## config.mk

```make
export PLATFORM = ihp-sg13g2
export DESIGN_NAME = fpu_ex_ctrl
export DESIGN_NICKNAME = d
export VERILOG_FILES = /design/src/rtl/fpu_ex_ctrl.sv
export SDC_FILE = /design/constraint.sdc
export NUM_CORES = 1
export LEC_CHECK = 0
export BUFFER_PORTS_ARGS = -buffer_cell sg13g2_buf_2
export CAP_MARGIN = 0
export CORE_ASPECT_RATIO = 0.9
export CORE_UTILIZATION = 35
export CTS_BUF_LIST = sg13g2_buf_4
export DETAILED_ROUTE_END_ITERATION = 12
export PLACE_DENSITY = 0.57
export SLEW_MARGIN = 20
export SYNTH_ARGS = -nofsm -noshare
export SYNTH_HDL_FRONTEND = slang
export SYNTH_SLANG_ARGS = --single-unit
```

## constraint.sdc

```tcl
create_clock -name clk -period 1.5 [get_ports clk]
set_input_delay 0.075 -clock clk [delete_from_list [all_inputs] [get_ports clk]]
set_output_delay 0.075 -clock clk [all_outputs]
set_load 0.01 [all_outputs]
```

## src/rtl/fpu_ex_ctrl.sv

```systemverilog
// fpu_ex_ctrl: multi-cycle execute controller for the single-precision FPU.
// Accepts one FP instruction at a time, holds its operands/control stable on
// the combinational FPU inputs for an op-dependent latency, then registers the
// FPU result into a one-cycle writeback slot. Raises stall while busy.
//
// Ports:
//   clk, reset                  clock, synchronous active-high reset
//   in_valid / in_ready         decode handshake
//   in_dataA, in_dataB          source operands
//   in_fpuOp, in_func3,
//   in_Rs1_0, in_rd, in_toInt   op select, func3, unsigned-convert bit, dest, int-file dest
//   flush                       kill in-flight or incoming instruction
//   dataA, dataB, fpuOp,
//   func3, EX_Rs1_0             held values driving the FPU
//   fpuResult                   FPU output
//   stall                       in_valid & ~in_ready (combinational)
//   wb_valid, wb_data,
//   wb_rd, wb_toInt             writeback strobe and payload
module fpu_ex_ctrl #(
  parameter int unsigned width    = 32,
  parameter int unsigned LAT_ADD  = 3,
  parameter int unsigned LAT_MUL  = 3,
  parameter int unsigned LAT_DIV  = 12,
  parameter int unsigned LAT_SQRT = 14,
  parameter int unsigned LAT_MISC = 1
) (
  input  logic             clk,
  input  logic             reset,
  input  logic             in_valid,
  output logic             in_ready,
  input  logic [width-1:0] in_dataA,
  input  logic [width-1:0] in_dataB,
  input  logic [3:0]       in_fpuOp,
  input  logic [2:0]       in_func3,
  input  logic             in_Rs1_0,
  input  logic [4:0]       in_rd,
  input  logic             in_toInt,
  input  logic             flush,
  output logic [width-1:0] dataA,
  output logic [width-1:0] dataB,
  output logic [3:0]       fpuOp,
  output logic [2:0]       func3,
  output logic             EX_Rs1_0,
  input  logic [width-1:0] fpuResult,
  output logic             stall,
  output logic             wb_valid,
  output logic [width-1:0] wb_data,
  output logic [4:0]       wb_rd,
  output logic             wb_toInt
);

  localparam int unsigned MAX_AM  = (LAT_ADD > LAT_MUL) ? LAT_ADD : LAT_MUL;
  localparam int unsigned MAX_DS  = (LAT_DIV > LAT_SQRT) ? LAT_DIV : LAT_SQRT;
  localparam int unsigned MAX_4   = (MAX_AM > MAX_DS) ? MAX_AM : MAX_DS;
  localparam int unsigned LAT_MAX = (MAX_4 > LAT_MISC) ? MAX_4 : LAT_MISC;
  localparam int unsigned CNT_W   = $clog2(LAT_MAX) + 1;

  typedef enum logic [1:0] {IDLE, BUSY, DONE} state_t;

  state_t             state, state_nxt;
  logic [CNT_W-1:0]   cnt, cnt_nxt;
  logic               accept_c;
  logic               capture_c;
  logic [4:0]         rd_q;
  logic               to_int_q;
  logic               undef_op_c;

  // Latency minus one for the counter preload
  function automatic logic [CNT_W-1:0] lat_m1(input logic [3:0] op);
    case (op)
      4'b0000, 4'b0001: return CNT_W'(LAT_ADD - 1);
      4'b0010:          return CNT_W'(LAT_MUL - 1);
      4'b0011:          return CNT_W'(LAT_DIV - 1);
      4'b0110:          return CNT_W'(LAT_SQRT - 1);
      default:          return CNT_W'(LAT_MISC - 1);
    endcase
  endfunction

  assign accept_c   = in_valid & in_ready & ~flush;
  assign stall      = in_valid & ~in_ready;
  // Codes 1010..1111 have no FPU function; their result is forced to zero
  assign undef_op_c = fpuOp[3] & (fpuOp[2] | fpuOp[1]);

  // Next-state and counter logic
  always_comb begin
    state_nxt = state;
    cnt_nxt   = cnt;
    capture_c = 1'b0;
    case (state)
      IDLE: begin
        if (accept_c) begin
          state_nxt = BUSY;
          cnt_nxt   = lat_m1(in_fpuOp);
        end
      end
      BUSY: begin
        // Flush wins over completion on the final busy cycle
        if (flush) begin
          state_nxt = IDLE;
        end else if (cnt == '0) begin
          capture_c = 1'b1;
          state_nxt = DONE;
        end else begin
          cnt_nxt = cnt - CNT_W'(1);
        end
      end
      DONE: begin
        if (accept_c) begin
          state_nxt = BUSY;
          cnt_nxt   = lat_m1(in_fpuOp);
        end else begin
          state_nxt = IDLE;
        end
      end
      default: state_nxt = IDLE;
    endcase
  end

  // State, holding and writeback registers
  always_ff @(posedge clk) begin
    if (reset) begin
      state    <= IDLE;
      cnt      <= '0;
      in_ready <= 1'b1;
      dataA    <= '0;
      dataB    <= '0;
      fpuOp    <= '0;
      func3    <= '0;
      EX_Rs1_0 <= 1'b0;
      rd_q     <= '0;
      to_int_q <= 1'b0;
      wb_valid <= 1'b0;
      wb_data  <= '0;
      wb_rd    <= '0;
      wb_toInt <= 1'b0;
    end else begin
      state    <= state_nxt;
      cnt      <= cnt_nxt;
      in_ready <= (state_nxt != BUSY);
      wb_valid <= capture_c;
      if (accept_c) begin
        dataA    <= in_dataA;
        dataB    <= in_dataB;
        fpuOp    <= in_fpuOp;
        func3    <= in_func3;
        EX_Rs1_0 <= in_Rs1_0;
        rd_q     <= in_rd;
        to_int_q <= in_toInt;
      end
      if (capture_c) begin
        wb_data  <= undef_op_c ? '0 : fpuResult;
        wb_rd    <= rd_q;
        wb_toInt <= to_int_q;
      end
    end
  end

endmodule

```

# Word-level counts from Yosys, hierarchy flattened
# Index checks and enable logic that the tools add are counted.
[op_classes] n_lt_le_gt_ge=0 bitwise=7 n_addsub=1 n_shift=0 reduce_logical=7 n_eq_ne=10 mul=0 muxes=14 n_div=0
[ops] operator="$mux 32" count=1
[ops] operator="$mux 5" count=3
[ops] operator="$pmux 4 s3" count=1
[ops] operator="$pmux 5 s2" count=1
[ops] operator="$eq 4x2->1 const B" count=2
[ops] operator="$mux 2" count=3
[ops] operator="$pmux 2 s3" count=1
[ops] operator="$logic_not 5->1" count=1
[ops] operator="$sub 5x1->5 const B" count=1
[ops] operator="$and 1x1->1" count=4
[ops] operator="$eq 4x1->1 const B" count=1
[ops] operator="$eq 4x3->1 const B" count=1
[ops] operator="$logic_not 4->1" count=1
[ops] operator="$mux 1" count=4
[ops] operator="$ne 2x1->1 const B" count=2
[ops] operator="$ne 2x2->1 const B" count=2
[ops] operator="$reduce_and 4->1" count=1
[ops] operator="$reduce_or 3->1" count=1
[ops] operator="$eq 2x1->1 const B" count=1
[ops] operator="$eq 2x2->1 const B" count=1
[ops] operator="$logic_not 2->1" count=1
[ops] operator="$not 1->1" count=2
[ops] operator="$reduce_bool 2->1" count=1
[ops] operator="$reduce_or 2->1" count=1
[ops] operator="$or 1x1->1" count=1
[totals] rom_bits=0 wordCells=53 output_inout_bits=113 reg_bits=125 n_memories=0 input_bits=114 mem_bits_rw=0 latch_bits=0

# Longest topological paths before layout
# Gate-level depths: netlist of run 1.
[depth] ltp_word=5 mapped_depth=8 ltp_nobuf=4

# Worst setup path before layout of run 1
# Ideal clock, no wire load.
[synth_timing] path_type="flip-flop to flip-flop" start="register wb_valid (netlist name)" end="register wb_data[10]" required_time_ps=1384 path_stages_with_launch=9 t_arrival_ps=1011 slack_ps=373 period_less_slack_ps=1127 path_cell_list="dfrbpq_1 nand2b_1 buf_4 nor4_2 buf_4 and3_1 buf_8 buf_16 a21o_1"
[synth_lines] element="end signal: assignment" line="151" source="wb_data <= undef_op_c ? '0 : fpuResult;"
[synth_lines] element="end: declaration" line="47" source="output logic [width-1:0] wb_data,"

# Worst setup path after layout of run 1
[layout_timing] start="register state[0]" end="register wb_data[24]"
[layout_via] elab_chain_cells=2
[layout_lines] element="start: declaration" line="60" source="state_t state, state_nxt;"
[layout_lines] element="start signal: assignment" line="137" source="state <= state_nxt;"
[layout_lines] element="$eq 2x1->1" line="89" source="case (state)"
[layout_lines] element="$mux 1" line="89"
# No other way between the ends.
# A chain may end at the register's enable or synchronous reset.

==> results of run 1 <==
==> area by class of cell <==
| type | instances | area, um2 |
|---|---|---|
| Fill cell | 1507 | 11990 |
| Sequential cell | 124 | 6075 |
| Timing Repair Buffer | 406 | 4396 |
| Multi-Input combinational cell | 361 | 3152 |
| Tie cell | 124 | 899.9 |
| Clock buffer | 49 | 711.2 |
| Inverter | 38 | 206.8 |
| Clock inverter | 4 | 21.77 |
==> registers in the layout, indices dropped and copies added (netlist names) <==
register	flops
wb_rd	5
to_int_q	1
rd_q	5
dataB	32
in_ready	1
EX_Rs1_0	1
wb_valid	1
state	1
fpuOp	4
cnt	5
func3	3
wb_toInt	1
dataA	32
wb_data	32
==> per-stage QoR <==
step / setup slack [ns] / area [um2] / total power, mW / utilization [%]
floorplan: 0.3729 / 10840 / 4.931 / -
global placement: 0.1810 / 12920 / 5.190 / 47.06
detailed placement: 0.1314 / 12920 / 5.192 / 47.06
CTS: 0.1184 / 15460 / 7.482 / 56.33
global route: 0.007434 / 15460 / 7.733 / 56.33
finish: 0.1329 / 15460 / 7.440 / 56.33
==> cell usage in the layout, fill, tap and decap left out, types with 37 or more instances in the layout <==
master and count:
dfrbpq_1 124, nor3_1 37, buf_2 227, inv_1 42, buf_4 51, tiehi 124, nand2_1 164, a21oi_1 87
buf_1 65, dlygate4sd3_1 111
==> power groups by stage <==
stage	sequential [mW]	combinational, mW	clock (mW)
CTS	4.65	0.672	2.16
finish	4.65	0.676	2.11
global route	4.66	0.743	2.33
floorplan	4.72	0.214	0
global placement	4.70	0.490	0
detailed placement	4.70	0.489	0
==> worst max-delay path: cells and delay by family, from the launching register on <==
kind                   cells  cell delay, ns
AOI/OAI and AO/OA          1            0.10
buffers and inverters      3            0.46
DFF                        1            0.21
and+or+nand+nor            3            0.49
==> what timing repair did <==
action | 4_1_cts | 5_1_grt
hold endpoints to repair | 114 | 0
hold buffers | 111 | 0
resized for setup | 0 | 0
==> layer usage <==
| layer | up-vias | part of all wire (%) | track usage, % |
|---|---|---|---|
| Metal5 | - | 0 | 0 |
| Metal4 | 0 | 1.5 | 0 |
| Metal3 | 50 | 44 | 13.58 |
| Metal2 | 2403 | 55 | 20.77 |
| Metal1 | 2905 | - | - |
==> kinds of logic after synthesis <==
logic type	synth area share, %
other	0.07299
muxes	0.1825
DFF	61.10
buffers and inverters	7.135
AOI/OAI and AO/OA	12.61
xor gates and xnor gates	0.1460
and+or+nand+nor	18.76
==> worst max path at each step <==
stage	slack [ns]	start	to
2_1_floorplan	0.37	wb_valid	wb_data[10]
3_3_place_gp	0.18	wb_valid	wb_data[24]
3_5_place_dp	0.13	wb_valid	wb_data[24]
4_1_cts	0.12	wb_valid	wb_data[24]
5_1_grt	0.007	wb_valid	wb_data[29]
6_report	0.13	state[0]	wb_data[24]
==> impl_results.md, run 1 <==
* CTS Buffer Depth at 3
* Total of max-cap violations at 0
* Netlist Area Pre-Place at 9943 um2
* Row cnt at 41
* Sequential area share after synthesis at 61.10%
* Layout area overhead at 55.51%
* Max-fanout violation count at 1
* Routed vias at 5358
* Flop pwr share at 62.6%
* PwrDens at 481.1 nW/um2
* CP Max Fanout at 8
* Die X at 212.7 um
* Worst-path clk slew at 0.04 ns
* Hold path startpoint: flush
* Metal4 routed WL at 390 um
* Critical Path RT at 1.76 ns
* R2r setup slk at 0.13 ns
* Die area at 41450 um2
* Final min period at 1.367 ns
* First-pass GRT wire length at 39.75 mm
* Hold path depth at 4
* FMAX at 0.7314 GHz
* ANT nets after route at 0
* Worst setup SP type: flip-flop
* Worst-Skew Late Latency at 0.38 ns
* Postcts setup bufs at 0
* Die Y at 194.9 um
* CP max stage cell: dfrbpq_1
* Seq cells post-synth at 124
* I/O pin count at 227
* Hold EP: wb_valid
* Net Sw Frac at 16.90%
* Leak pwr at 851.7 nW
* Synth unique cells at 29
* Tapcells at 0
* Origin of the critical flop-to-flop path: state[0]
* CP max stage delay at 0.21 ns
* Final Non-Filler Cells at 1106
* Crit path DAT at 1.63 ns
* Int Pwr at 6.181 mW
* Post-synth top area share at 61.10%
* DRC at 0
* Most frequent cell after synthesis: nand2_1
* Remaining Overflow, GRT at 0
* Dpl hpwl at 19.26 mm
* Worst path cell trace: nand2b_1 > nor4_2 > buf_1 > buf_2 > buf_1 > nor3_1 > a21o_1
* Worst vdd ir at 14.90 mV
* Fin. Hold Viols at 0
* Synth area leader: dfrbpq_1
* Top post-synthesis cells by area: dfrbpq_1 (61%), nand2_1 (12%), a21oi_1 (7.9%)
* Num CTS Buffers at 49
* Initial DRC count at 231
* Hold slack final at 0.07629 ns
* Clock sink count at 124
* Layout net count at 1218
* Port buffer count at 226
* Most frequent CP cell: buf_1
* Tot GR Track Use at 8.421%
* Max-slew violations at 0
* Pin count of the biggest net entering global routing at 17
* P_sw at 1.257 mW
* Wl on Metal2 at 14.33 mm
* Mean Syn Cell Area at 17.47 um2
* Failing checks: max-fanout violations
* Hold WC Path Type: in -> reg
* CP Class: reg -> reg
* CTS tree: done
* Max-slew headroom at 89.69%
* Comb power frac at 9.1%
* # setup viols final at 0
* Worst-margin pin slew at 0.2584 ns
* GPL Wtd Cong at 0.5458
* Worst r2r path cells at 7
* Clk_skew at 0.01154 ns
* Drt first pass iters at 4
* Mapped Cells at 569
* Vias in the first global route at 5742
* Final period util at 91.14%
* Post-synth top cells: nand2_1 (164), dfrbpq_1 (124), a21oi_1 (87), inv_1 (38), nor3_1 (37)
* Outcome: finished, violations left
* Core ar. at 27450 um2
* Share of cells above drive strength 1 at 25.41%
* Main flop type after synthesis: dfrbpq_1
* YS warnings at 1
* Worst Setup End Kind: flip-flop
* Clk root buf: buf_4
* RSZ-0062 raised after global routing: false
* Initial antenna violation count at 0
* Initial core utilization at 36.22%
* Metal3 Wirelength at 11.42 mm
* Clk pwr share at 28.3%
* Via density at 4.844
* Aggregate routed wire length at 26.14 mm
* R2r endpoint: wb_data[24]
* Setup TNS Final at 0 ns
* WL/cell at 23.64 um
* # diodes at 0
* # H-tree levels at 5
* Placed Cells at 942
Power figures use the tool's default switching activity.
==> inputs of run 2 (changes only) <==
--- a/config.mk
+++ b/config.mk
@@ -11,6 +11,7 @@
 export CORE_UTILIZATION = 35
 export CTS_BUF_LIST = sg13g2_buf_4
 export DETAILED_ROUTE_END_ITERATION = 12
+export MAX_ROUTING_LAYER = Metal4
 export PLACE_DENSITY = 0.57
 export SLEW_MARGIN = 20
 export SYNTH_ARGS = -nofsm -noshare
==> impl_results.md, run 2 (synthesis gave the netlist of run 1 again) <==
* Fin. Hold Viols at 0 (unchanged)
* Max-slew violations at 0 (unchanged)
* Die Y at 194.9 um (unchanged)
* Flop pwr share at 62.5% (about the same)
* Clock sink count at 124 (unchanged)
* Pin count of the biggest net entering global routing at 17 (unchanged)
* DRC at 0 (unchanged)
* Initial antenna violation count at 0 (unchanged)
* RSZ-0062 raised after global routing: false
* I/O pin count at 227 (unchanged)
* Final Core Density at 56.33% (unchanged)
* Remaining Overflow, GRT at 0 (unchanged)
* Total of max-cap violations at 0 (unchanged)
* Failing checks: max-fanout violations
* CP Max Fanout at 8 (unchanged)
* Origin of the critical flop-to-flop path: state[0]
* P_sw at 1.261 mW (+0.30%)
* Final min period at 1.352 ns (-0.01489 ns)
* CP Class: reg -> reg
* CTS tree: done
* Top Registers: dataA: 32 flops, dataB: 32 flops, wb_data: 32 flops
* Port buffer count at 226 (unchanged)
* Num CTS Buffers at 49 (unchanged)
* Worst Setup SP: state[0]
* Setup TNS Final at 0 ns (unchanged)
* FMAX at 0.7395 GHz (+1.1%)
* Initial DRC count at 195 (-16%)
* Clk_skew at 0.01168 ns (+0.0001498 ns)
* Final period util at 90.15% (-0.99 points)
* Die area at 41450 um2 (unchanged)
* Vias in the first global route at 5798 (+0.98%)
* Initial core utilization at 36.22% (unchanged)
* CTS Buffer Depth at 3 (unchanged)
* Dpl hpwl at 19.26 mm (unchanged)
* Int Pwr at 6.181 mW (about the same)
* Clk pwr share at 28.4% (about the same)
* Layout net count at 1218 (unchanged)
* Routed vias at 5397 (+0.73%)
* Aggregate routed wire length at 26.13 mm (about the same)
* Critical Path RT at 1.76 ns (about the same)
* Crit path DAT at 1.62 ns (about the same)
* Worst-margin pin slew at 0.2577 ns (-0.0007708 ns)
* GPL Wtd Cong at 0.6817 (+25%)
* WL/cell at 23.63 um (about the same)
* Worst-path clk slew at 0.04 ns (about the same)
* Max-slew headroom at 89.72% (about the same)
* Worst-Skew Late Latency at 0.38 ns (about the same)
* Clk root buf: buf_4
* Comb power frac at 9.1% (about the same)
* Drt first pass iters at 4 (unchanged)
* PwrDens at 481.4 nW/um2 (about the same)
* Outcome: finished, violations left
* Commonest non-fill, non-tap cell in the layout: buf_2
* Tot GR Track Use at 11.61% (+3.2 points)
* Via density at 4.880 (+0.73%)
* Net Sw Frac at 16.94% (+0.042 points)
* Hold WC Path Type: in -> reg
* Worst Setup End Kind: flip-flop
* # diodes at 0 (unchanged)
* Layout area overhead at 55.51% (unchanged)
* Share of cells above drive strength 1 at 25.41% (unchanged)
* Hold path startpoint: flush
* # setup viols final at 0 (unchanged)
* Worst setup SP type: flip-flop
* # H-tree levels at 5 (unchanged)
* Core ar. at 27450 um2 (unchanged)
* Die X at 212.7 um (unchanged)
* Row cnt at 41 (unchanged)
* Commonest cells after routing, fill and taps aside: buf_2 (227), nand2_1 (164), dfrbpq_1 (124), tiehi (124), dlygate4sd3_1 (111)
* ANT nets after route at 0 (unchanged)
* Tapcells at 0 (unchanged)
* First-pass GRT wire length at 39.80 mm (+0.13%)
* Leak pwr at 851.7 nW (unchanged)
* Max-fanout violation count at 1 (unchanged)
* Worst vdd ir at 14.81 mV (-0.63%)
run 2: cell counts in the layout (fill, tap and decap cells not counted):
No cell type changed its count.
run 2: metal layers:
metal | track usage, % | share of wire, % | vias up | wire (um)
Metal1 | - | - | 2903 | -
Metal2 | 20.69 | 55 | 2443 | 14440
Metal5 | - | 0 | - | 0
Metal4 | 0 | 0.89 | 0 | 233
Metal3 | 13.62 | 44 | 51 | 11460
run 2: layout make-up:
class | count | area [um2]
fill | 1507 | 11990
sequential | 124 | 6075
timing repair buffer | 406 | 4396
multi-input combinational | 361 | 3152
tie | 124 | 899.9
clock buffer | 49 | 711.2
inverter | 38 | 206.8
clock inverter | 4 | 21.77
run 2: worst paths after layout:
| check | end | slack [ns] | cells past startpoint |
|---|---|---|---|
| hold / removal | wb_valid | 0.08 | 4 |
| setup reg to reg | wb_data[24] | 0.15 | 7 |
| hold reg to reg | wb_rd[3] | 0.30 | 2 |
| setup / recovery | wb_data[24] | 0.15 | 7 |
run 2: power by group through the flow:
stage	clock (mW)	sequential, mW	combinational (mW)
global placement	0	4.70	0.490
detailed placement	0	4.70	0.489
global route	2.33	4.66	0.742
CTS	2.16	4.65	0.672
floorplan	0	4.72	0.214
finish	2.11	4.65	0.676
run 2: metrics by stage:
step	worst slack [ns]	hold WS [ns]	total power, mW	cells	area, um2
CTS	0.1184	0.05080	7.482	1106	15460
finish	0.1477	0.07964	7.443	1106	15460
global placement	0.1810	0.2487	5.190	942	12920
detailed placement	0.1314	0.2512	5.192	942	12920
global route	0.009412	0.05368	7.735	1106	15460
floorplan	0.3729	0.1808	4.931	692	10840
run 2: timing repair:
item,4_1_cts,5_1_grt
endpoints found under the hold margin,114,0
hold buffers,111,0
resized for setup,0,0
setup buffers,0,0
run 2: worst max-delay path, cell delays in order, from the launching register on:
cell and delay [ns]:
dfrbpq_1 0.20, nand2b_1 0.21, nor4_2 0.21, buf_1 0.13, buf_2 0.13, buf_1 0.18, nor3_1 0.07, a21o_1 0.10
==> inputs of run 3 (changes only) <==
--- a/config.mk
+++ b/config.mk
@@ -13,6 +13,7 @@
 export DETAILED_ROUTE_END_ITERATION = 12
 export MAX_ROUTING_LAYER = Metal4
 export PLACE_DENSITY = 0.57
+export REMOVE_ABC_BUFFERS = 1
 export SLEW_MARGIN = 20
 export SYNTH_ARGS = -nofsm -noshare
 export SYNTH_HDL_FRONTEND = slang
==> impl_results.md, run 3 (synthesis gave the netlist of run 1 again) <==
* Num CTS Buffers at 49 (unchanged)
* Row cnt at 41 (unchanged)
* Initial DRC count at 217 (+11%)
* Remaining Overflow, GRT at 0 (unchanged)
* Port buffer count at 226 (unchanged)
* Outcome: finished, violations left
* Metal3 Wirelength at 13.17 mm (+15%)
* WL/cell at 23.65 um (about the same)
* CTS tree: done
* Clk_skew at 0.009771 ns (-0.001914 ns)
* Worst Setup End Kind: flip-flop
* Crit path DAT at 1.58 ns (-0.04 ns)
* CTS Buffer Depth at 3 (unchanged)
* # H-tree levels at 5 (unchanged)
* Tapcells at 0 (unchanged)
* Routed vias at 5265 (-2.4%)
* DRC at 0 (unchanged)
* Layout area overhead at 55.97%
* CP Class: reg -> reg
* Share of cells above drive strength 1 at 25.91% (+0.50 points)
* Critical Path RT at 1.76 ns (about the same)
* Aggregate routed wire length at 26.11 mm (about the same)
* Hold WC Path Type: in -> reg
* First-pass GRT wire length at 39.81 mm (about the same)
* Worst-path clk slew at 0.04 ns (about the same)
* Fin. Hold Viols at 0 (unchanged)
* Max-fanout violation count at 1 (unchanged)
* Failing checks: max-fanout violations
* CP Max Fanout at 8 (unchanged)
* Die Y at 194.9 um (unchanged)
* Worst vdd ir at 9.521 mV (-36%)
* Max-slew headroom at 88.13% (-1.6 points)
* Total of max-cap violations at 0 (unchanged)
* Vias in the first global route at 5806 (+0.14%)
* Worst-margin pin slew at 0.2977 ns (+0.03999 ns)
* Max-slew violations at 0 (unchanged)
* Clk root buf: buf_4
* Dpl hpwl at 19.40 mm (+0.72%)
* # setup viols final at 0 (unchanged)
* Metal4 routed WL at 174 um (-25%)
* PwrDens at 477.7 nW/um2 (-0.77%)
* Initial core utilization at 36.22% (unchanged)
* FF/Latch Area at 6075 um2 (unchanged)
* Commonest cells after routing, fill and taps aside: buf_2 (231), nand2_1 (164), dfrbpq_1 (124), tiehi (124), dlygate4sd3_1 (113)
* Via density at 4.769 (-2.3%)
* Final period util at 87.84% (-2.3 points)
* Worst-Skew Late Latency at 0.38 ns (about the same)
* Clock sink count at 124 (unchanged)
* Final Core Density at 56.49% (+0.17 points)
* Leak pwr at 846.1 nW (-0.66%)
* Drt first pass iters at 4 (unchanged)
* Layout net count at 1216 (-0.16%)
* Commonest non-fill, non-tap cell in the layout: buf_2
* Initial antenna violation count at 0 (unchanged)
* Top Registers: dataA: 32 flops, dataB: 32 flops, wb_data: 32 flops
* Setup TNS Final at 0 ns (unchanged)
* Multi-input gate area at 3152 um2 (unchanged)
* Worst setup SP type: flip-flop
* RSZ-0062 raised after global routing: false
* Tot GR Track Use at 11.51% (-0.10 points)
* FMAX at 0.7589 GHz (+2.6%)
* Die X at 212.7 um (unchanged)
* GPL Wtd Cong at 0.7253 (+6.4%)
* I/O pin count at 227 (unchanged)
* Filler cells at 1518 (+0.73%)
* Pin count of the biggest net entering global routing at 17 (unchanged)
* Die area at 41450 um2 (unchanged)
* ANT nets after route at 0 (unchanged)
* Core ar. at 27450 um2 (unchanged)
* Wl on Metal2 at 12.76 mm (-12%)
* # diodes at 0 (unchanged)
* Final min period at 1.318 ns (-0.03460 ns)
-- run 3: report_power, final --
part	switching, mW	internal, mW	total [mW]
sequential	0.0393	4.62	4.66
combinational	0.309	0.372	0.681
clock	0.875	1.20	2.07
-- run 3: critical path, cell delays in order, from the launching register on --
cell      delay, ns
dfrbpq_1       0.20
or2_1          0.17
nor4_2         0.15
buf_2          0.16
buf_1          0.17
buf_1          0.18
nor3_1         0.06
a21o_1         0.11
-- run 3: per-layer routing --
metal	vias up	share of wire (%)	GRT usage (%)
Metal2	2327	49	18.15
Metal4	0	0.67	0
Metal5	-	0	-
Metal3	38	50	15.36
Metal1	2900	-	-
-- run 3: what timing repair did --
action / in CTS / in global routing
endpoints found under the setup margin: 0 / 7
hold endpoints to repair: 112 / 2
setup buffers: 0 / 2
hold buffers: 112 / 1
gates resized for setup: 0 / 1
-- run 3: cell type report --
cell class	instances	area share (%)
sequential	124	39.17
timing repair buffer	404	28.64
multi-input combinational	361	20.32
tie	124	5.803
clock buffer	49	4.586
inverter	38	1.334
clock inverter	4	0.1404
-- run 3: path summary, 6_finish.rpt --
| path | from | to | depth (start not counted) | slack [ns] |
|---|---|---|---|---|
| min | in_valid | dataB[25] | 6 | 0.07 |
| max | cnt[0] | wb_data[5] | 7 | 0.18 |
| max reg2reg | cnt[0] | wb_data[5] | 7 | 0.18 |
| min reg2reg | rd_q[2] | wb_rd[2] | 2 | 0.29 |
-- run 3: stage by stage --
stage               worst slack (ns)  hold slack (ns)  area, um2  power [mW]  instances
CTS                          0.03896         0.004168      15480       7.432       1101
floorplan                    -0.9128           0.1277      10330       4.890        647
finish                        0.1823          0.07470      15510       7.408       1104
global placement              0.1539           0.2460      12910       5.189        936
detailed placement            0.1326           0.2483      12910       5.192        936
global route                 0.03863          0.07297      15510       7.702       1104
